==> config.mk <==
export PLATFORM = ihp-sg13g2
export DESIGN_NAME = ttt_game_controller_flat
export DESIGN_NICKNAME = d
export VERILOG_FILES = /design/src/rtl/ttt_game_controller_if.sv /design/src/rtl/ttt_game_controller.sv /design/src/flat_wrapper.sv
export SDC_FILE = /design/constraint.sdc
export NUM_CORES = 1
export LEC_CHECK = 0
export ABC_AREA = 1
export ABC_CLOCK_PERIOD_IN_PS = 1700
export BUFFER_PORTS_ARGS = -buffer_cell sg13g2_buf_2
export CORE_MARGIN = 22
export CORE_UTILIZATION = 45
export DETAILED_ROUTE_END_ITERATION = 6
export PLACE_DENSITY = 0.72
export SLEW_MARGIN = 20
export SYNTH_ARGS = -nofsm -noshare
export SYNTH_HDL_FRONTEND = slang
export SYNTH_SLANG_ARGS = --single-unit
==> constraint.sdc <==
create_clock -name clk -period 1.7 [get_ports clk]
set_input_delay 0.51 -clock clk [delete_from_list [all_inputs] [get_ports clk]]
set_output_delay 0.51 -clock clk [all_outputs]
set_load 0.02 [all_outputs]
==> src/rtl/ttt_game_controller_if.sv <==
// Player-facing signal bundle for ttt_game_controller.
// master = player/host side, slave = the game controller.
interface ttt_game_controller_if;
  logic        start;
  logic [8:0]  PL1_en;
  logic [8:0]  PL2_en;
  logic [17:0] board;
  logic [1:0]  turn;
  logic        illegal_move;
  logic [1:0]  winner;
  logic        game_over;
  logic [3:0]  move_count;
  logic        timeout;

  modport master (
    output start, PL1_en, PL2_en,
    input  board, turn, illegal_move, winner, game_over, move_count, timeout
  );

  modport slave (
    input  start, PL1_en, PL2_en,
    output board, turn, illegal_move, winner, game_over, move_count, timeout
  );
endinterface

==> src/rtl/ttt_game_controller.sv <==
// Two-player tic-tac-toe referee: validates moves, keeps the board, detects win/draw.
// Optional per-turn timeout enabled by defining TTT_TURN_TIMEOUT_EN.
module ttt_game_controller #(
  parameter int TIMEOUT_CYCLES = 16
) (
  input  logic                  clk,
  input  logic                  reset_n,
  ttt_game_controller_if.slave  bus
);

  typedef enum logic [2:0] {IDLE, P1_TURN, P2_TURN, EVAL, DONE} state_e;

  // Cell masks of the 8 winning lines (bit k = cell k+1)
  localparam logic [7:0][8:0] LINES = {
    9'h007, 9'h038, 9'h1C0,
    9'h049, 9'h092, 9'h124,
    9'h111, 9'h054
  };

  generate
    if (TIMEOUT_CYCLES < 1) begin : g_param_chk
      $error("TIMEOUT_CYCLES must be at least 1");
    end
  endgenerate

  state_e      state_q, state_d;
  logic [17:0] board_q, board_d;
  logic [3:0]  mc_q, mc_d;
  logic [1:0]  winner_q, winner_d;
  logic [1:0]  mover_q, mover_d;
  logic        illegal_q, illegal_d;

  logic        p2, accept, win;
  logic [8:0]  sel, oth, occ, own;
  logic [1:0]  code;

`ifdef TTT_TURN_TIMEOUT_EN
  localparam int TW = $clog2(TIMEOUT_CYCLES + 1);
  logic [TW-1:0] timer_q, timer_d;
  logic          timeout_q, timeout_d;
`endif

  always_comb begin
    state_d   = state_q;
    board_d   = board_q;
    mc_d      = mc_q;
    winner_d  = winner_q;
    mover_d   = mover_q;
    illegal_d = 1'b0;
    accept    = 1'b0;
`ifdef TTT_TURN_TIMEOUT_EN
    timeout_d = 1'b0;
    timer_d   = '0;
`endif

    p2   = (state_q == P2_TURN);
    sel  = p2 ? bus.PL2_en : bus.PL1_en;
    oth  = p2 ? bus.PL1_en : bus.PL2_en;
    code = p2 ? 2'b10 : 2'b01;

    for (int k = 0; k < 9; k++) begin
      occ[k] = |board_q[2*k +: 2];
      own[k] = (board_q[2*k +: 2] == mover_q);
    end
    win = 1'b0;
    for (int l = 0; l < 8; l++)
      win = win | ((own & LINES[l]) == LINES[l]);

    case (state_q)
      P1_TURN, P2_TURN: begin
        if ((sel | oth) != 9'd0) begin
          if (oth != 9'd0 || $countones(sel) != 1 || (sel & occ) != 9'd0) begin
            illegal_d = 1'b1;
          end else begin
            accept = 1'b1;
            for (int k = 0; k < 9; k++)
              if (sel[k]) board_d[2*k +: 2] = code;
            mc_d    = (mc_q == 4'd9) ? mc_q : mc_q + 4'd1;
            mover_d = code;
            state_d = EVAL;
          end
        end
`ifdef TTT_TURN_TIMEOUT_EN
        // Expiry forfeits the turn; an accepted move in the same cycle still counts
        if (!accept && timer_q == TW'(TIMEOUT_CYCLES - 1)) begin
          illegal_d = 1'b0;
          timeout_d = 1'b1;
          state_d   = p2 ? P1_TURN : P2_TURN;
        end else if (state_d == state_q) begin
          timer_d = timer_q + 1'b1;
        end
`endif
      end
      EVAL: begin
        if (win) begin
          winner_d = mover_q;
          state_d  = DONE;
        end else if (mc_q == 4'd9) begin
          winner_d = 2'b11;
          state_d  = DONE;
        end else begin
          state_d = (mover_q == 2'b01) ? P2_TURN : P1_TURN;
        end
      end
      default: ;
    endcase

    if (bus.start) begin
      state_d   = P1_TURN;
      board_d   = '0;
      mc_d      = '0;
      winner_d  = '0;
      illegal_d = 1'b0;
`ifdef TTT_TURN_TIMEOUT_EN
      timeout_d = 1'b0;
      timer_d   = '0;
`endif
    end
  end

  always_ff @(posedge clk or negedge reset_n) begin
    if (!reset_n) begin
      state_q   <= IDLE;
      board_q   <= '0;
      mc_q      <= '0;
      winner_q  <= '0;
      mover_q   <= '0;
      illegal_q <= 1'b0;
    end else begin
      state_q   <= state_d;
      board_q   <= board_d;
      mc_q      <= mc_d;
      winner_q  <= winner_d;
      mover_q   <= mover_d;
      illegal_q <= illegal_d;
    end
  end

`ifdef TTT_TURN_TIMEOUT_EN
  always_ff @(posedge clk or negedge reset_n) begin
    if (!reset_n) begin
      timer_q   <= '0;
      timeout_q <= 1'b0;
    end else begin
      timer_q   <= timer_d;
      timeout_q <= timeout_d;
    end
  end
  assign bus.timeout = timeout_q;
`else
  assign bus.timeout = 1'b0;
`endif

  assign bus.board        = board_q;
  assign bus.turn         = (state_q == P1_TURN) ? 2'b01 :
                            (state_q == P2_TURN) ? 2'b10 : 2'b00;
  assign bus.illegal_move = illegal_q;
  assign bus.winner       = winner_q;
  assign bus.game_over    = (state_q == DONE);
  assign bus.move_count   = mc_q;

endmodule

==> src/flat_wrapper.sv <==
// flat-port wrapper written by rule: the top's interface ports become plain ports
module ttt_game_controller_flat 
#(
  parameter int TIMEOUT_CYCLES = 16
)
  (clk, reset_n, bus_start, bus_PL1_en, bus_PL2_en, bus_board, bus_turn, bus_illegal_move, bus_winner, bus_game_over, bus_move_count, bus_timeout);
  ttt_game_controller_if bus_i ();
  input  logic clk;
  input  logic reset_n;
  input wire logic [$bits(bus_i.start)-1:0] bus_start;
  input wire logic [$bits(bus_i.PL1_en)-1:0] bus_PL1_en;
  input wire logic [$bits(bus_i.PL2_en)-1:0] bus_PL2_en;
  output wire logic [$bits(bus_i.board)-1:0] bus_board;
  output wire logic [$bits(bus_i.turn)-1:0] bus_turn;
  output wire logic [$bits(bus_i.illegal_move)-1:0] bus_illegal_move;
  output wire logic [$bits(bus_i.winner)-1:0] bus_winner;
  output wire logic [$bits(bus_i.game_over)-1:0] bus_game_over;
  output wire logic [$bits(bus_i.move_count)-1:0] bus_move_count;
  output wire logic [$bits(bus_i.timeout)-1:0] bus_timeout;
  assign bus_i.start = bus_start;
  assign bus_i.PL1_en = bus_PL1_en;
  assign bus_i.PL2_en = bus_PL2_en;
  assign bus_board = bus_i.board;
  assign bus_turn = bus_i.turn;
  assign bus_illegal_move = bus_i.illegal_move;
  assign bus_winner = bus_i.winner;
  assign bus_game_over = bus_i.game_over;
  assign bus_move_count = bus_i.move_count;
  assign bus_timeout = bus_i.timeout;
  ttt_game_controller #(.TIMEOUT_CYCLES(TIMEOUT_CYCLES)) u_core (.clk(clk), .reset_n(reset_n), .bus(bus_i));
endmodule
==> ihp-sg13g2_excerpts/config.mk <==
# From ihp-sg13g2/config.mk (excerpt)
# The design's config.mk overrides what is set with ?=.
export DONT_USE_CELLS += \
sg13g2_lgcp_1 \
sg13g2_sighold \
sg13g2_slgcp_1 \
sg13g2_dfrbp_2
export IO_PLACER_V ?= Metal2
export IO_PLACER_H ?= Metal3
export CORE_MARGIN ?= 17.5
export PLACE_DENSITY ?= 0.65
export MIN_ROUTING_LAYER    ?= Metal2
export MAX_ROUTING_LAYER    ?= Metal5
==> ihp-sg13g2_excerpts/tech.lef <==
# From ihp-sg13g2/lef/sg13g2_tech.lef (excerpt)
LAYER Metal1
  TYPE ROUTING ;
  DIRECTION HORIZONTAL ;
  PITCH 0.42 ;
  WIDTH 0.16 ;
END Metal1
LAYER Metal2
  TYPE ROUTING ;
  DIRECTION VERTICAL ;
  PITCH 0.48 ;
  WIDTH 0.20 ;
END Metal2
LAYER Metal3
  TYPE ROUTING ;
  DIRECTION HORIZONTAL ;
  PITCH 0.42 ;
  WIDTH 0.20 ;
END Metal3
LAYER Metal4
  TYPE ROUTING ;
  DIRECTION VERTICAL ;
  PITCH 0.48 ;
  WIDTH 0.20 ;
END Metal4
LAYER Metal5
  TYPE ROUTING ;
  DIRECTION HORIZONTAL ;
  PITCH 0.42 ;
  WIDTH 0.20 ;
END Metal5
# From ihp-sg13g2/lef/sg13g2_stdcell.lef (excerpt)
SITE CoreSite
  CLASS CORE ;
  SIZE 0.48 BY 3.78 ;
END CoreSite
==> ihp-sg13g2_excerpts/setRC.tcl <==
# From ihp-sg13g2/setRC.tcl (excerpt)
# Resistance in kohm and capacitance in pF, per um of wire. Final timing uses extracted values instead.
set_layer_rc -layer Metal2 -resistance 2.53519E-03 -capacitance 1.69121E-04
set_layer_rc -layer Metal3 -resistance 1.54329E-03 -capacitance 1.82832E-04
set_layer_rc -layer Metal4 -resistance 6.31424E-04 -capacitance 1.66454E-04
set_layer_rc -layer Metal5 -resistance 6.84051E-04 -capacitance 8.57431E-05
set_wire_rc -signal -resistance 2.07259E-03 -capacitance 1.73072E-04
set_wire_rc -clock -resistance 2.48603E-03 -capacitance 1.44812E-04
==> ihp-sg13g2_excerpts/cells.lib <==
/* An excerpt, not the whole library; the values are those that the flow read. It holds, for a
   selection of cell families, the type with the most instances after synthesis of run 1. Some cells
   of the worst setup path after synthesis of run 1 are included. Delay tables are given for some
   arcs of that path, cut to the rows and columns near its slews and loads. Where several tables fit
   an arc's edges, the slowest sets its delay; tables that set no delay on this path are left out.
   Everything else is left out. */
/* ihp-sg13g2/lib/sg13g2_stdcell_typ_1p20V_25C.lib */
library (sg13g2_stdcell_typ_1p20V_25C) {
  delay_model : table_lookup;
  capacitive_load_unit (1,pf);
  leakage_power_unit : "1pW";
  time_unit : "1ns";
  voltage_unit : "1V";
  nom_temperature : 25;
  nom_voltage : 1.2;
  operating_conditions (sg13g2_stdcell_typ_1p20V_25C) {
    process : 1;
    temperature : 25;
    voltage : 1.2;
  }
  lu_table_template (TIMING_DELAY_7x7ds1) {
    variable_1 : input_net_transition;
    variable_2 : total_output_net_capacitance;
  }
  cell (sg13g2_buf_8) {
    area : 23.5872;
    pin (X) {
      direction : "output";
      function : "A";
      timing () {
        related_pin : "A";
        timing_sense : positive_unate;
        timing_type : combinational;
        cell_rise (TIMING_DELAY_7x7ds1) {
          index_1 ("0.174, 0.3294");
          index_2 ("0.001, 0.1872");
          values ( \
            "0.118276, 0.194256", \
            "0.153844, 0.234287" \
          );
        }
      }
    }
    pin (A) {
      direction : "input";
      capacitance : 0.00856578;
    }
  }
  cell (sg13g2_dfrbpq_1) {
    area : 48.9888;
    cell_leakage_power : 510.516;
    pin (Q) {
      direction : "output";
      function : "IQ";
      timing () {
        related_pin : "CLK";
        timing_sense : non_unate;
        timing_type : rising_edge;
        cell_fall (TIMING_DELAY_7x7ds1) {
          index_1 ("0.0186, 0.0966");
          index_2 ("0.001, 0.0234, 0.039");
          values ( \
            "0.154285, 0.209118, 0.243731", \
            "0.191894, 0.246853, 0.281603" \
          );
        }
      }
    }
    pin (CLK) {
      direction : "input";
      capacitance : 0.00276968;
    }
    pin (D) {
      direction : "input";
      capacitance : 0.00141962;
    }
    pin (RESET_B) {
      direction : "input";
      capacitance : 0.00508666;
    }
    ff (IQ,IQN) {
      clear : "RESET_B'";
      clocked_on : "CLK";
      next_state : "D";
    }
  }
  cell (sg13g2_nand2_1) {
    area : 7.2576;
    cell_leakage_power : 81.2456;
    pin (Y) {
      direction : "output";
      function : "!(A*B)";
      timing () {
        related_pin : "A";
        timing_sense : negative_unate;
        timing_type : combinational;
        cell_rise (TIMING_DELAY_7x7ds1) {
          index_1 ("0.0186, 0.0966, 0.174");
          index_2 ("0.001, 0.0234");
          values ( \
            "0.022718, 0.0868603", \
            "0.0437056, 0.129513", \
            "0.0541793, 0.163308" \
          );
        }
        cell_fall (TIMING_DELAY_7x7ds1) {
          index_1 ("0.0186, 0.0966");
          index_2 ("0.001, 0.0234, 0.039");
          values ( \
            "0.0301493, 0.124142, 0.187883", \
            "0.0529312, 0.165599, 0.230177" \
          );
        }
      }
    }
    pin (A) {
      direction : "input";
      capacitance : 0.00288593;
    }
    pin (B) {
      direction : "input";
      capacitance : 0.00297812;
    }
  }
  cell (sg13g2_nand2b_1) {
    area : 9.072;
    pin (Y) {
      direction : "output";
      function : "!(!A_N*B)";
      timing () {
        related_pin : "B";
        timing_sense : negative_unate;
        timing_type : combinational;
        cell_rise (TIMING_DELAY_7x7ds1) {
          index_1 ("0.0966, 0.174, 0.3294");
          index_2 ("0.001, 0.0234");
          values ( \
            "0.0523392, 0.133828", \
            "0.0661732, 0.168479", \
            "0.0846568, 0.222798" \
          );
        }
      }
    }
    pin (A_N) {
      direction : "input";
      capacitance : 0.00224218;
    }
    pin (B) {
      direction : "input";
      capacitance : 0.00302537;
    }
  }
  cell (sg13g2_nor2_1) {
    area : 7.2576;
    cell_leakage_power : 82.9235;
    pin (Y) {
      direction : "output";
      function : "!(A+B)";
    }
    pin (A) {
      direction : "input";
      capacitance : 0.00304068;
    }
    pin (B) {
      direction : "input";
      capacitance : 0.00291906;
    }
  }
  cell (sg13g2_nor2_2) {
    area : 10.8864;
    pin (Y) {
      direction : "output";
      function : "!(A+B)";
      timing () {
        related_pin : "B";
        timing_sense : negative_unate;
        timing_type : combinational;
        cell_rise (TIMING_DELAY_7x7ds1) {
          index_1 ("0.0186, 0.0966");
          index_2 ("0.001, 0.0234, 0.039, 0.0648");
          values ( \
            "0.0310609, 0.0993172, 0.144975, 0.219761", \
            "0.0515849, 0.133242, 0.179925, 0.255235" \
          );
        }
      }
    }
    pin (A) {
      direction : "input";
      capacitance : 0.00580332;
    }
    pin (B) {
      direction : "input";
      capacitance : 0.00560432;
    }
  }
  cell (sg13g2_o21ai_1) {
    area : 9.072;
    pin (Y) {
      direction : "output";
      function : "!((A1+A2)*B1)";
      timing () {
        related_pin : "B1";
        timing_sense : negative_unate;
        timing_type : combinational;
        when : "(!A1 * A2)";
        cell_fall (TIMING_DELAY_7x7ds1) {
          index_1 ("0.0186, 0.0966, 0.174");
          index_2 ("0.001, 0.0234");
          values ( \
            "0.0305325, 0.125421", \
            "0.0513187, 0.164905", \
            "0.0623565, 0.198658" \
          );
        }
      }
    }
    pin (A1) {
      direction : "input";
      capacitance : 0.00337155;
    }
    pin (A2) {
      direction : "input";
      capacitance : 0.0033406;
    }
    pin (B1) {
      direction : "input";
      capacitance : 0.00320963;
    }
  }
}
Use of the excerpt's cells after synthesis of run 1
{"cell_type": "nand2_1", "n": 120, "area_um2": 870.9}
{"cell_type": "nor2_1", "n": 42, "area_um2": 304.8}
{"cell_type": "dfrbpq_1", "n": 30, "area_um2": 1469.7}
{"cell_type": "nand2b_1", "n": 14, "area_um2": 127.0}
{"cell_type": "o21ai_1", "n": 9, "area_um2": 81.6}
{"cell_type": "nor2_2", "n": 3, "area_um2": 32.7}
{"cell_type": "buf_8", "n": 2, "area_um2": 47.2}
{"cell_type": "types not in the excerpt (19)", "n": 131, "area_um2": 1251.9}
{"cell_type": "total", "n": 351, "area_um2": 4185.8}

Slew, load and delay along the worst setup path after synthesis of run 1
No wires, ideal clock.
{"block": "synth_launch", "path_kind": "reg-to-reg", "launch_clk_at_ns": 0.0000}
{"cell_type": "dfrbpq_1", "arc": "CLK to Q", "edges": "rise to fall", "input_slew_ns": 0.0000, "fanout": 5, "load_cap_pF": 0.0201, "cell_delay_ns": 0.1921, "t_out_ns": 0.1921}
{"cell_type": "nor2_2", "arc": "B to Y", "edges": "fall to rise", "input_slew_ns": 0.0693, "fanout": 9, "load_cap_pF": 0.0290, "cell_delay_ns": 0.1380, "t_out_ns": 0.3302}
{"cell_type": "nand2_2", "arc": "A to Y", "edges": "rise to fall", "input_slew_ns": 0.1394, "fanout": 9, "load_cap_pF": 0.0264, "cell_delay_ns": 0.1297, "t_out_ns": 0.4599}
{"cell_type": "buf_4", "arc": "A to X", "edges": "fall to fall", "input_slew_ns": 0.1057, "fanout": 10, "load_cap_pF": 0.0290, "cell_delay_ns": 0.1226, "t_out_ns": 0.5824}
{"cell_type": "nand2_1", "arc": "A to Y", "edges": "fall to rise", "input_slew_ns": 0.0394, "fanout": 1, "load_cap_pF": 0.0033, "cell_delay_ns": 0.0355, "t_out_ns": 0.6179}
{"cell_type": "o21ai_1", "arc": "B1 to Y", "edges": "rise to fall", "input_slew_ns": 0.0278, "fanout": 7, "load_cap_pF": 0.0197, "cell_delay_ns": 0.1139, "t_out_ns": 0.7318}
{"cell_type": "nand2b_1", "arc": "B to Y", "edges": "fall to rise", "input_slew_ns": 0.1316, "fanout": 1, "load_cap_pF": 0.0029, "cell_delay_ns": 0.0664, "t_out_ns": 0.7983}
{"cell_type": "nand2_1", "arc": "A to Y", "edges": "rise to fall", "input_slew_ns": 0.0486, "fanout": 1, "load_cap_pF": 0.0054, "cell_delay_ns": 0.0588, "t_out_ns": 0.8570}
{"cell_type": "nor3_2", "arc": "C to Y", "edges": "fall to rise", "input_slew_ns": 0.0480, "fanout": 1, "load_cap_pF": 0.0029, "cell_delay_ns": 0.0639, "t_out_ns": 0.9209}
{"cell_type": "nand2_1", "arc": "A to Y", "edges": "rise to fall", "input_slew_ns": 0.0598, "fanout": 1, "load_cap_pF": 0.0055, "cell_delay_ns": 0.0628, "t_out_ns": 0.9838}
{"cell_type": "nor2_2", "arc": "B to Y", "edges": "fall to rise", "input_slew_ns": 0.0502, "fanout": 3, "load_cap_pF": 0.0081, "cell_delay_ns": 0.0628, "t_out_ns": 1.0465}
{"cell_type": "nand3_1", "arc": "A to Y", "edges": "rise to fall", "input_slew_ns": 0.0565, "fanout": 1, "load_cap_pF": 0.0055, "cell_delay_ns": 0.0846, "t_out_ns": 1.1311}
{"cell_type": "nor2_2", "arc": "B to Y", "edges": "fall to rise", "input_slew_ns": 0.0750, "fanout": 10, "load_cap_pF": 0.0409, "cell_delay_ns": 0.1758, "t_out_ns": 1.3069}
{"cell_type": "buf_8", "arc": "A to X", "edges": "rise to rise", "input_slew_ns": 0.1863, "fanout": 10, "load_cap_pF": 0.0353, "cell_delay_ns": 0.1352, "t_out_ns": 1.4420}
{"cell_type": "nand2_1", "arc": "A to Y", "edges": "rise to fall", "input_slew_ns": 0.0384, "fanout": 2, "load_cap_pF": 0.0057, "cell_delay_ns": 0.0566, "t_out_ns": 1.4986}
{"cell_type": "nand3_1", "arc": "A to Y", "edges": "fall to rise", "input_slew_ns": 0.0706, "fanout": 1, "load_cap_pF": 0.0029, "cell_delay_ns": 0.0480, "t_out_ns": 1.5466}
{"cell_type": "nand2_1", "arc": "A to Y", "edges": "rise to fall", "input_slew_ns": 0.0456, "fanout": 1, "load_cap_pF": 0.0014, "cell_delay_ns": 0.0400, "t_out_ns": 1.5866}
{"block": "synth_capture", "arrival_ns": 1.5866, "required_ns": 1.5799, "path_slack_ns": -0.0067}

==> run summary, run 1 <==
Status: completed
Max-fanout violation count: 0
Vias in the first global route: 2520
Dpl cells: 444
Crit path capture: u_core.bus.move_count[0]$_DFFE_PN0P_
Worst Path Required: 1800 ps
Total number of vias: 2580
Final worst path period share: 97.5%
Final hold violations: 0
Final WL: 9.89 mm
Die Ht: 140 um
WP data arrival: 1750 ps
Final non-filler cell total: 470
Gpl congestion: 0.517
Syn Area/Cell: 11.9 um^2
Ys Warns: 1
Reg2reg end: u_core.bus.move_count[0]$_DFFE_PN0P_
Syn Inst Count: 351
FMAX: 604 MHz
Worst Skew: 4.34 ps
GR Overflow Total: 0
Metal2 Use GR: 16.3%
Setup TNS: 0 ps
Share of cells above drive strength 1: 25.1%
Sequential share of the synthesized area: 35.1%
PD cells: 273 nW/um^2
Slowest stage delay, CP: 210 ps
GRT Overall Usage: 6.61%
HPWL after detailed placement: 7.94 mm
GRT Metal4 Usage: 0.119%
CTS tree: done
Kind of critical path: flop to flop
Top cell type by total area after synthesis: dfrbpq_1
# setup viols final: 0
CP Capture Type: flop
Clk slew on worst S/H paths: 40 ps
Slew of the pin with the lowest slew margin: 291 ps
Utilization after layout: 60.3%
Hold Startpoint: u_core.bus.winner[0]$_DFFE_PN0P_
Antenna cells: 0
Synth cell types: 26
Commonest cells after routing, fill and taps aside: nand2_1, buf_1, nand3_1
Register area: 1480 um^2
Slew Viols, Final: 0
DRT Pass-1 Iters: 4
Critical-path maximum fanout: 6
Post-route ant nets: 0
Starting Density: 46.1%
Flop-to-flop setup slack: 40 ps
Die X: 140 um
Post-DR vias/cell: 5.49
Sink Count: 30
DR iter-0 viols: 138
Crit-path cells: nor2_2, nand2_2, buf_8, nand2_1, nand2_2, buf_1, nor2_1, inv_1, nand2_1, nand2_1, nor2_2, nand3_1, nor2_2, buf_8, buf_8, buf_1, o21ai_1, nor2_1
RSZ-0062 raised after global routing: yes
VDD IR max: 8.35 mV
DR WL/cell: 21.0 um
Share of the synthesized area in the top cell type: 35.1%
Num tapcells: 0
Gr busiest metal: Metal2
Commonest non-fill, non-tap cell in the layout: nand2_1
Clk Latency, worst-skew pair: 220 ps
Metal3 global-route usage: 10.7%
DRC: 0
Netlist Area Pre-Place: 4190 um^2
Area taken by multi-input logic gates: 2590 um^2
Die area: 19700 um^2
Initial antenna violation count: 0
Post-route cell area: 5470 um^2
Rows: 25
Worst min path class: flop to flop
Syn Nets: 372
Ranking of synthesized cells by area: dfrbpq_1, nand2_1, nand3_1
Core area: 9070 um^2
Min Tclk post-route: 1660 ps
Worst r2r src: u_core.state_q[2]$_DFFE_PN0P_
Fillers: 538
Max Buffers Root-to-Sink: 2
Port-buffer cells: 48
NumNets Final: 487
Dpl cell area: 4970 um^2
Critical path origin: u_core.state_q[2]$_DFFE_PN0P_
H-tree levels: 3
Largest net degree at the start of global routing: 9
Slew HR: 88.4%
R2R cell count: 18
Layout Area Growth over Synthesis: 30.7%
TritonCTS buffer count: 9
LEAKAGE: 0.249 uW
Root Buffer: buf_4
Flops & latches, synth: 30
Dominant synthesized flop cell: dfrbpq_1
Startpoint types: flop
IO Count: 50
MaxCap Viol Count: 0
Critical path's slowest cell: dfrbpq_2
Global-route wire length before repair: 14.8 mm
-- sequential cells by signal, indices dropped and copies added (netlist names) --
name	flops
u_core.mover_q	2
u_core.bus.move_count	4
u_core.state_q	3
u_core.bus.illegal_move	1
u_core.bus.board	18
u_core.bus.winner	2
-- Yosys cell counts (all sizes together) (2+ instances only) --
| library cell | n |
|---|---|
| nand3 | 52 |
| nor4 | 2 |
| xor2 | 16 |
| dfrbpq | 30 |
| o21ai | 9 |
| nand2 | 124 |
| a21oi | 4 |
| xnor2 | 5 |
| nand2b | 14 |
| buf | 11 |
| nand4 | 3 |
| nor3 | 7 |
| inv | 23 |
| nor2 | 45 |
-- through the flow --
stage / setup WS [ps] / hold WS (ps) / total power [uW]
after floorplan: 2.47 / 324 / 1030
after global placement: -111 / 285 / 1090
after detailed placement: -154 / 289 / 1090
after CTS: -6.31 / 299 / 1490
after global routing: -78.8 / 314 / 1550
final: 43.2 / 293 / 1490
-- timing repair --
action / CTS / global route
hold endpoints to repair: 0 / 0
hold buffers: 0 / 0
setup buffers: 1 / 11
pin swaps: 1 / 19
gates cloned: 0 / 0
resized for setup: 4 / 45
setup endpoints to repair: 10 / 29
-- cells by family (layout without fill, tap and decap cells) --
group                  count (synthesis)  in the layout  synth area share, %
AO/OA/AOI/OAI                         15             15                 3.38
XOR/XNOR                              21             21                 7.28
buffers and inverters                 34            153                 5.94
flip-flops                            30             30                 35.1
other                                  1              1                0.173
AND/OR/NAND/NOR                      250            250                 48.1
-- worst min path at each step --
| stage | to | slack (ps) | cells after the start |
|---|---|---|---|
| 6_report | u_core.bus.winner[0]$_DFFE_PN0P_ | 290 | 2 |
| 5_1_grt | u_core.bus.winner[0]$_DFFE_PN0P_ | 310 | 2 |
| 4_1_cts | u_core.bus.winner[0]$_DFFE_PN0P_ | 300 | 2 |
| 3_5_place_dp | u_core.bus.winner[0]$_DFFE_PN0P_ | 290 | 2 |
| 3_3_place_gp | u_core.bus.winner[0]$_DFFE_PN0P_ | 280 | 2 |
| 2_1_floorplan | u_core.state_q[2]$_DFFE_PN0P_ | 320 | 2 |
-- final cells by class --
cell class	instances	area share, %
Sequential cell	30	27.0
Tie cell	1	0.133
Inverter	23	2.32
Clock inverter	2	0.199
Clock buffer	13	2.92
Multi-Input combinational cell	286	47.3
Timing Repair Buffer	115	20.2
-- critical path: cells and delay by family, from the launching register on --
family,cells,cell delay [ps]
simple gates,11,770
buf+inv,6,490
flops,1,210
compound gates,1,60
-- power breakdown --
part	total, uW	internal, uW	switching, uW
logic	144	53.5	90.7
clock network	398	223	174
registers	952	949	2.49
-- metal layers --
metal | wire length, um | part of all wire [%] | vias to the layer above
Metal3 | 4360 | 44 | 57
Metal2 | 5200 | 53 | 1152
Metal1 | - | - | 1371
Metal5 | 0 | 0 | -
Metal4 | 330 | 3.3 | 0
Power figures use the tool's default switching activity.
==> run 2: changes to the inputs <==
--- a/config.mk
+++ b/config.mk
@@ -6,12 +6,12 @@
 export NUM_CORES = 1
 export LEC_CHECK = 0
 export ABC_AREA = 1
-export ABC_CLOCK_PERIOD_IN_PS = 1700
+export ABC_CLOCK_PERIOD_IN_PS = 1950
 export BUFFER_PORTS_ARGS = -buffer_cell sg13g2_buf_2
 export CORE_MARGIN = 22
 export CORE_UTILIZATION = 45
 export DETAILED_ROUTE_END_ITERATION = 6
-export PLACE_DENSITY = 0.72
+export PLACE_DENSITY = 0.69
 export SLEW_MARGIN = 20
 export SYNTH_ARGS = -nofsm -noshare
 export SYNTH_HDL_FRONTEND = slang
==> constraint.sdc (replaced) <==
create_clock -name clk -period 1.95 [get_ports clk]
set_input_delay 0.585 -clock clk [delete_from_list [all_inputs] [get_ports clk]]
set_output_delay 0.585 -clock clk [all_outputs]
set_load 0.02 [all_outputs]
==> run summary, run 2 (same netlist as run 1, synthesis figures left out) <==
Num tapcells: 0 (unchanged)
H-tree levels: 3 (unchanged)
Area taken by multi-input logic gates: 2460 um^2 (-4.7%)
GRT Overall Usage: 6.31% (-0.30 points)
MaxCap Viol Count: 0 (unchanged)
Status: completed
NumNets Final: 455 (-6.6%)
Critical-path maximum fanout: 8 (+2)
Setup TNS: 0 ps (unchanged)
IO Count: 50 (unchanged)
FMAX: 562 MHz (-6.8%)
Max FFs per register: 18 (unchanged)
Clk Latency, worst-skew pair: 220 ps (about the same)
DRC: 0 (unchanged)
Fillers: 555 (+3.2%)
Slew of the pin with the lowest slew margin: 268 ps (-23.2 ps)
Slew Viols, Final: 0 (unchanged)
Final WL: 8.90 mm (-10%)
Layout Area Growth over Synthesis: 18.5%
Total number of vias: 2374 (-8.0%)
Commonest cells after routing, fill and taps aside: nand2_1, buf_2, nand3_1
Antenna cells: 0 (unchanged)
Dpl cells: 419 (-5.6%)
Kind of critical path: flop to flop
Commonest non-fill, non-tap cell in the layout: nand2_1
CP Capture Type: flop
Worst Skew: 4.83 ps (+0.489 ps)
Starting Density: 46.1% (unchanged)
Global-route wire length before repair: 14.2 mm (-4.3%)
Initial antenna violation count: 0 (unchanged)
LEAKAGE: 0.276 uW (+11%)
# setup viols final: 0 (unchanged)
DRT Pass-1 Iters: 4 (unchanged)
RSZ-0062 raised after global routing: no
Final worst path period share: 91.2% (-6.3 points)
Metal2 wire length: 4.49 mm (-14%)
Rows: 25 (unchanged)
PD cells: 252 nW/um^2 (-7.7%)
Sink Count: 30 (unchanged)
Final non-filler cell total: 434 (-7.7%)
Register area: 1470 um^2 (-0.37%)
Final Worst Setup Slack: 172 ps (+129 ps)
Die Ht: 140 um (unchanged)
Metal3 wire length: 4.30 mm (-1.4%)
Die area: 19700 um^2 (unchanged)
WP data arrival: 1860 ps (+110 ps)
Die X: 140 um (unchanged)
Port-buffer cells: 48 (unchanged)
Clk slew on worst S/H paths: 40 ps (about the same)
CTS tree: done
Min Tclk post-route: 1780 ps (+121 ps)
Share of cells above drive strength 1: 18.2% (-6.9 points)
Post-DR vias/cell: 5.47 (-0.35%)
DP Worst Slack: 27.8 ps (+182 ps)
Slew HR: 89.3% (+0.93 points)
DR WL/cell: 20.5 um (-2.6%)
Vias in the first global route: 2444 (-3.0%)
Max Buffers Root-to-Sink: 2 (unchanged)
Largest net degree at the start of global routing: 9 (unchanged)
Worst min path class: flop to flop
Max-fanout violation count: 0 (unchanged)
Root Buffer: buf_4
Post-route ant nets: 0 (unchanged)
Routed Metal4 length: 105 um (-68%)
DR iter-0 viols: 132 (-4.3%)
Worst Path Required: 2040 ps (+240 ps)
GR Overflow Total: 0 (unchanged)
HPWL after detailed placement: 7.44 mm (-6.2%)
Core area: 9070 um^2 (unchanged)
Startpoint types: flop
Highest metal layer with signal wires: Metal4
Gpl congestion: 0.517 (about the same)
TritonCTS buffer count: 9 (unchanged)
Final hold violations: 0 (unchanged)
VDD IR max: 2.30 mV (-73%)
run 2: changes by cell type in the layout (fill, tap and decap cells not counted), moves of 3 or more:
cell and change:
buf_1 -34, nor2_1 +4, nor2_2 -4, dfrbpq_1 +3, nand2_2 -27, buf_2 +4, buf_8 -6, dfrbpq_2 -3
nand2_1 +27
run 2: layout make-up:
cell class	instances	share of cell area, %
multi-input combinational	286	49.7
sequential	30	29.7
timing repair buffer	83	15.1
clock buffer	9	2.63
inverter	23	2.52
clock inverter	2	0.220
tie	1	0.146
run 2: path summary, 6_finish.rpt:
| check | endpoint | from | cells after the start | slack, ps |
|---|---|---|---|---|
| worst min register to register | u_core.bus.winner[0]$_DFFE_PN0P_ | u_core.bus.winner[0]$_DFFE_PN0P_ | 2 | 290 |
| max in group asynchronous | u_core.bus.board[13]$_DFFE_PN0P_ | reset_n | 3 | 960 |
| min in group asynchronous | u_core.bus.move_count[3]$_DFFE_PN0P_ | reset_n | 1 | 570 |
| worst max-delay path | u_core.bus.move_count[2]$_DFFE_PN0P_ | u_core.state_q[2]$_DFFE_PN0P_ | 13 | 170 |
| worst max register to register | u_core.bus.move_count[2]$_DFFE_PN0P_ | u_core.state_q[2]$_DFFE_PN0P_ | 13 | 170 |
| worst min-delay path | u_core.bus.winner[0]$_DFFE_PN0P_ | u_core.bus.winner[0]$_DFFE_PN0P_ | 2 | 290 |
run 2: through the flow:
stage	utilization, %	area [um^2]	hold WS (ps)	power [uW]
after floorplan	-	4190	327	897
after global placement	52.5	4760	284	942
after detailed placement	52.5	4760	283	943
after CTS	54.1	4900	294	1260
after global routing	54.7	4960	301	1300
final	54.7	4960	289	1250
run 2: per-layer routing:
metal | up-vias | GRT usage, %
Metal2 | 1046 | 14.9
Metal5 | - | 0
Metal4 | 0 | 0.0477
Metal1 | 1301 | -
Metal3 | 27 | 10.8
run 2: worst max-delay path, cell delays in order, from the launching register on:
cell,delay (ps)
dfrbpq_1,220
nor2_2,80
nand2_2,120
buf_2,140
o21ai_1,250
nand3_1,130
nand2_1,50
nand3_1,130
nand3_1,90
nor2_2,50
buf_2,110
nor2_1,140
nand2_1,80
o21ai_1,50
run 2: repair_timing:
item	CTS	global route
endpoints found under the setup margin	0	19
hold buffers	0	0
gates resized for setup	0	4
setup buffers	0	4
run 2: power by group:
part / switching (uW) / total [uW] / internal [uW]
Combinational: 69.4 / 107 / 37.5
Sequential: 2.22 / 830 / 827
Clock: 142 / 313 / 171
Total: 213 / 1250 / 1040
==> run 3: changes to the inputs <==
--- a/config.mk
+++ b/config.mk
@@ -10,8 +10,9 @@
 export BUFFER_PORTS_ARGS = -buffer_cell sg13g2_buf_2
 export CORE_MARGIN = 22
 export CORE_UTILIZATION = 45
+export CTS_BUF_LIST = sg13g2_buf_4
 export DETAILED_ROUTE_END_ITERATION = 6
-export PLACE_DENSITY = 0.69
+export PLACE_DENSITY_LB_ADDON = 0.08
 export SLEW_MARGIN = 20
 export SYNTH_ARGS = -nofsm -noshare
 export SYNTH_HDL_FRONTEND = slang
==> run summary, run 3 (same netlist as run 1, synthesis figures left out) <==
Status: completed
Port-buffer cells: 48 (unchanged)
Share of cells above drive strength 1: 17.6% (-0.60 points)
WP data arrival: 1900 ps (+40 ps)
Startpoint types: flop
Critical-path maximum fanout: 8 (unchanged)
Largest net degree at the start of global routing: 9 (unchanged)
Critical Path Most Common Cell: nand2_1
Max Buffers Root-to-Sink: 2 (unchanged)
Clk Latency, worst-skew pair: 220 ps (about the same)
Starting Density: 46.1% (unchanged)
Commonest non-fill, non-tap cell in the layout: nand2_1
Psw: 222 uW (+4.3%)
Layout Area Growth over Synthesis: 19.9%
Kind of critical path: flop to flop
Fin Hold WS: 297 ps (+7.96 ps)
FMAX: 557 MHz (-0.92%)
DRT Pass-1 Iters: 4 (unchanged)
HPWL after detailed placement: 7.71 mm (+3.6%)
Rows: 25 (unchanged)
Logic pwr share: 8.6% (about the same)
Antenna cells: 0 (unchanged)
DR WL/cell: 21.1 um (+3.1%)
Total number of vias: 2430 (+2.4%)
Gpl congestion: 0.502 (-2.9%)
Worst min path class: flop to flop
WP buf/inv: 3 (+1)
Commonest cells after routing, fill and taps aside: nand2_1, buf_2, nand3_1
DR iter-0 viols: 80 (-39%)
Root Buffer: buf_4
Pint: 1040 uW (about the same)
Highest metal layer with signal wires: Metal4
Clk slew on worst S/H paths: 40 ps (about the same)
Setup TNS: 0 ps (unchanged)
Slowest stage delay, CP: 220 ps (-30 ps)
Largest delay contributor family on the critical path: simple AND/OR/NAND/NOR gates
Core area: 9070 um^2 (unchanged)
Final hold violations: 0 (unchanged)
GR Overflow Total: 0 (unchanged)
MaxCap Viol Count: 0 (unchanged)
Final worst path period share: 92.0% (+0.84 points)
Sink Count: 30 (unchanged)
Critical path's slowest cell: dfrbpq_1
Worst Path Required: 2050 ps (about the same)
Post-route ant nets: 0 (unchanged)
Crit-path cells: nor2_2, nand2_2, buf_2, nand2_1, nand2_1, nand2b_1, nand2_1, nor2_1, nand3_1, nor2_2, nand3_1, nor2_2, buf_2, buf_1, nand3_1, nand2_1
Slew Viols, Final: 0 (unchanged)
Metal2 wire length: 4.67 mm (+4.2%)
Hold Buf Count CTS: 0 (unchanged)
Min Tclk post-route: 1790 ps (+16.4 ps)
Sequential Power Share: 65.9% (-0.5 points)
Die area: 19700 um^2 (unchanged)
IO Count: 50 (unchanged)
Post-DR vias/cell: 5.49 (+0.28%)
GRT Overall Usage: 6.70% (+0.39 points)
Max-fanout violation count: 0 (unchanged)
Clk network pwr share: 25.5% (+0.4 points)
Routed Metal4 length: 162 um (+54%)
Flop-to-flop setup slack: 160 ps (-20 ps)
CTS tree: done
RSZ-0062 raised after global routing: yes
Die Ht: 140 um (unchanged)
NumNets Final: 464 (+2.0%)
Switching share of power: 17.7% (+0.59 points)
DRC: 0 (unchanged)
Max FFs per register: 18 (unchanged)
Initial antenna violation count: 0 (unchanged)
Global-route wire length before repair: 14.8 mm (+4.1%)
CP Capture Type: flop
Metal3 wire length: 4.53 mm (+5.2%)
Slew HR: 90.2% (+0.87 points)
Worst Skew: 3.18 ps (-1.65 ps)
Die X: 140 um (unchanged)
VDD IR max: 2.76 mV (+20%)
LEAKAGE: 0.268 uW (-3.0%)
Vias in the first global route: 2471 (+1.1%)
H-tree levels: 3 (unchanged)
TritonCTS buffer count: 9 (unchanged)
Slew of the pin with the lowest slew margin: 246 ps (-21.7 ps)
Post-layout power: 1260 uW (+0.77%)
PD cells: 251 nW/um^2 (-0.47%)
Num tapcells: 0 (unchanged)
Final WL: 9.37 mm (+5.3%)
# setup viols final: 0 (unchanged)
[run 3: cell types whose count changed in the layout (fill, tap and decap cells not counted)]
cell,before,now
buf_2,55,53
buf_1,24,36
nand2_1,119,117
nand2_2,5,7
buf_4,11,10
[run 3: final cells by class]
cell class	instances	area, um^2
Multi-Input combinational cell	286	2470
Tie cell	1	7.26
Inverter	23	125
Timing Repair Buffer	92	804
Fill cell	564	4050
Clock inverter	2	10.9
Clock buffer	9	131
Sequential cell	30	1470
[run 3: what timing repair did]
action / 4_1_cts / 5_1_grt
setup endpoints to repair: 0 / 17
resized for setup: 0 / 6
setup buffers: 0 / 8
[run 3: metrics by stage]
stage                     std cells  setup WS (ps)  instance area (um^2)  util [%]
after global routing            443          -2.03                  5020      55.3
after detailed placement        424           12.4                  4800      52.9
after global placement          424           49.8                  4800      52.9
after floorplan                 351            177                  4190         -
final                           443            156                  5020      55.3
after CTS                       435            135                  4940      54.4
[run 3: tightest hold or removal path, stage by stage (launching register included)]
cell	delay [ps]
dfrbpq_1	180
nand2_1	40
o21ai_1	40
[run 3: final timing paths]
kind,startpoint,endpoint,cells after the start
setup / recovery,u_core.state_q[2]$_DFFE_PN0P_,u_core.bus.board[17]$_DFFE_PN0P_,16
hold / removal,u_core.bus.winner[0]$_DFFE_PN0P_,u_core.bus.winner[0]$_DFFE_PN0P_,2
setup reg to reg,u_core.state_q[2]$_DFFE_PN0P_,u_core.bus.board[17]$_DFFE_PN0P_,16
hold reg to reg,u_core.bus.winner[0]$_DFFE_PN0P_,u_core.bus.winner[0]$_DFFE_PN0P_,2
max in group asynchronous,reset_n,u_core.bus.board[15]$_DFFE_PN0P_,3
min in group asynchronous,reset_n,u_core.bus.board[16]$_DFFE_PN0P_,1
[run 3: routing by layer]
metal / vias up / track usage, %
Metal5: - / 0
Metal3: 27 / 11.6
Metal2: 1078 / 15.7
Metal4: 0 / 0
Metal1: 1325 / -
[run 3: power by group through the flow]
stage	Clock, uW	Combinational, uW	Sequential, uW
after global routing	353	121	830
final	322	108	830
after floorplan	0	58.4	839
after global placement	0	106	838
after CTS	329	107	829
after detailed placement	0	107	838
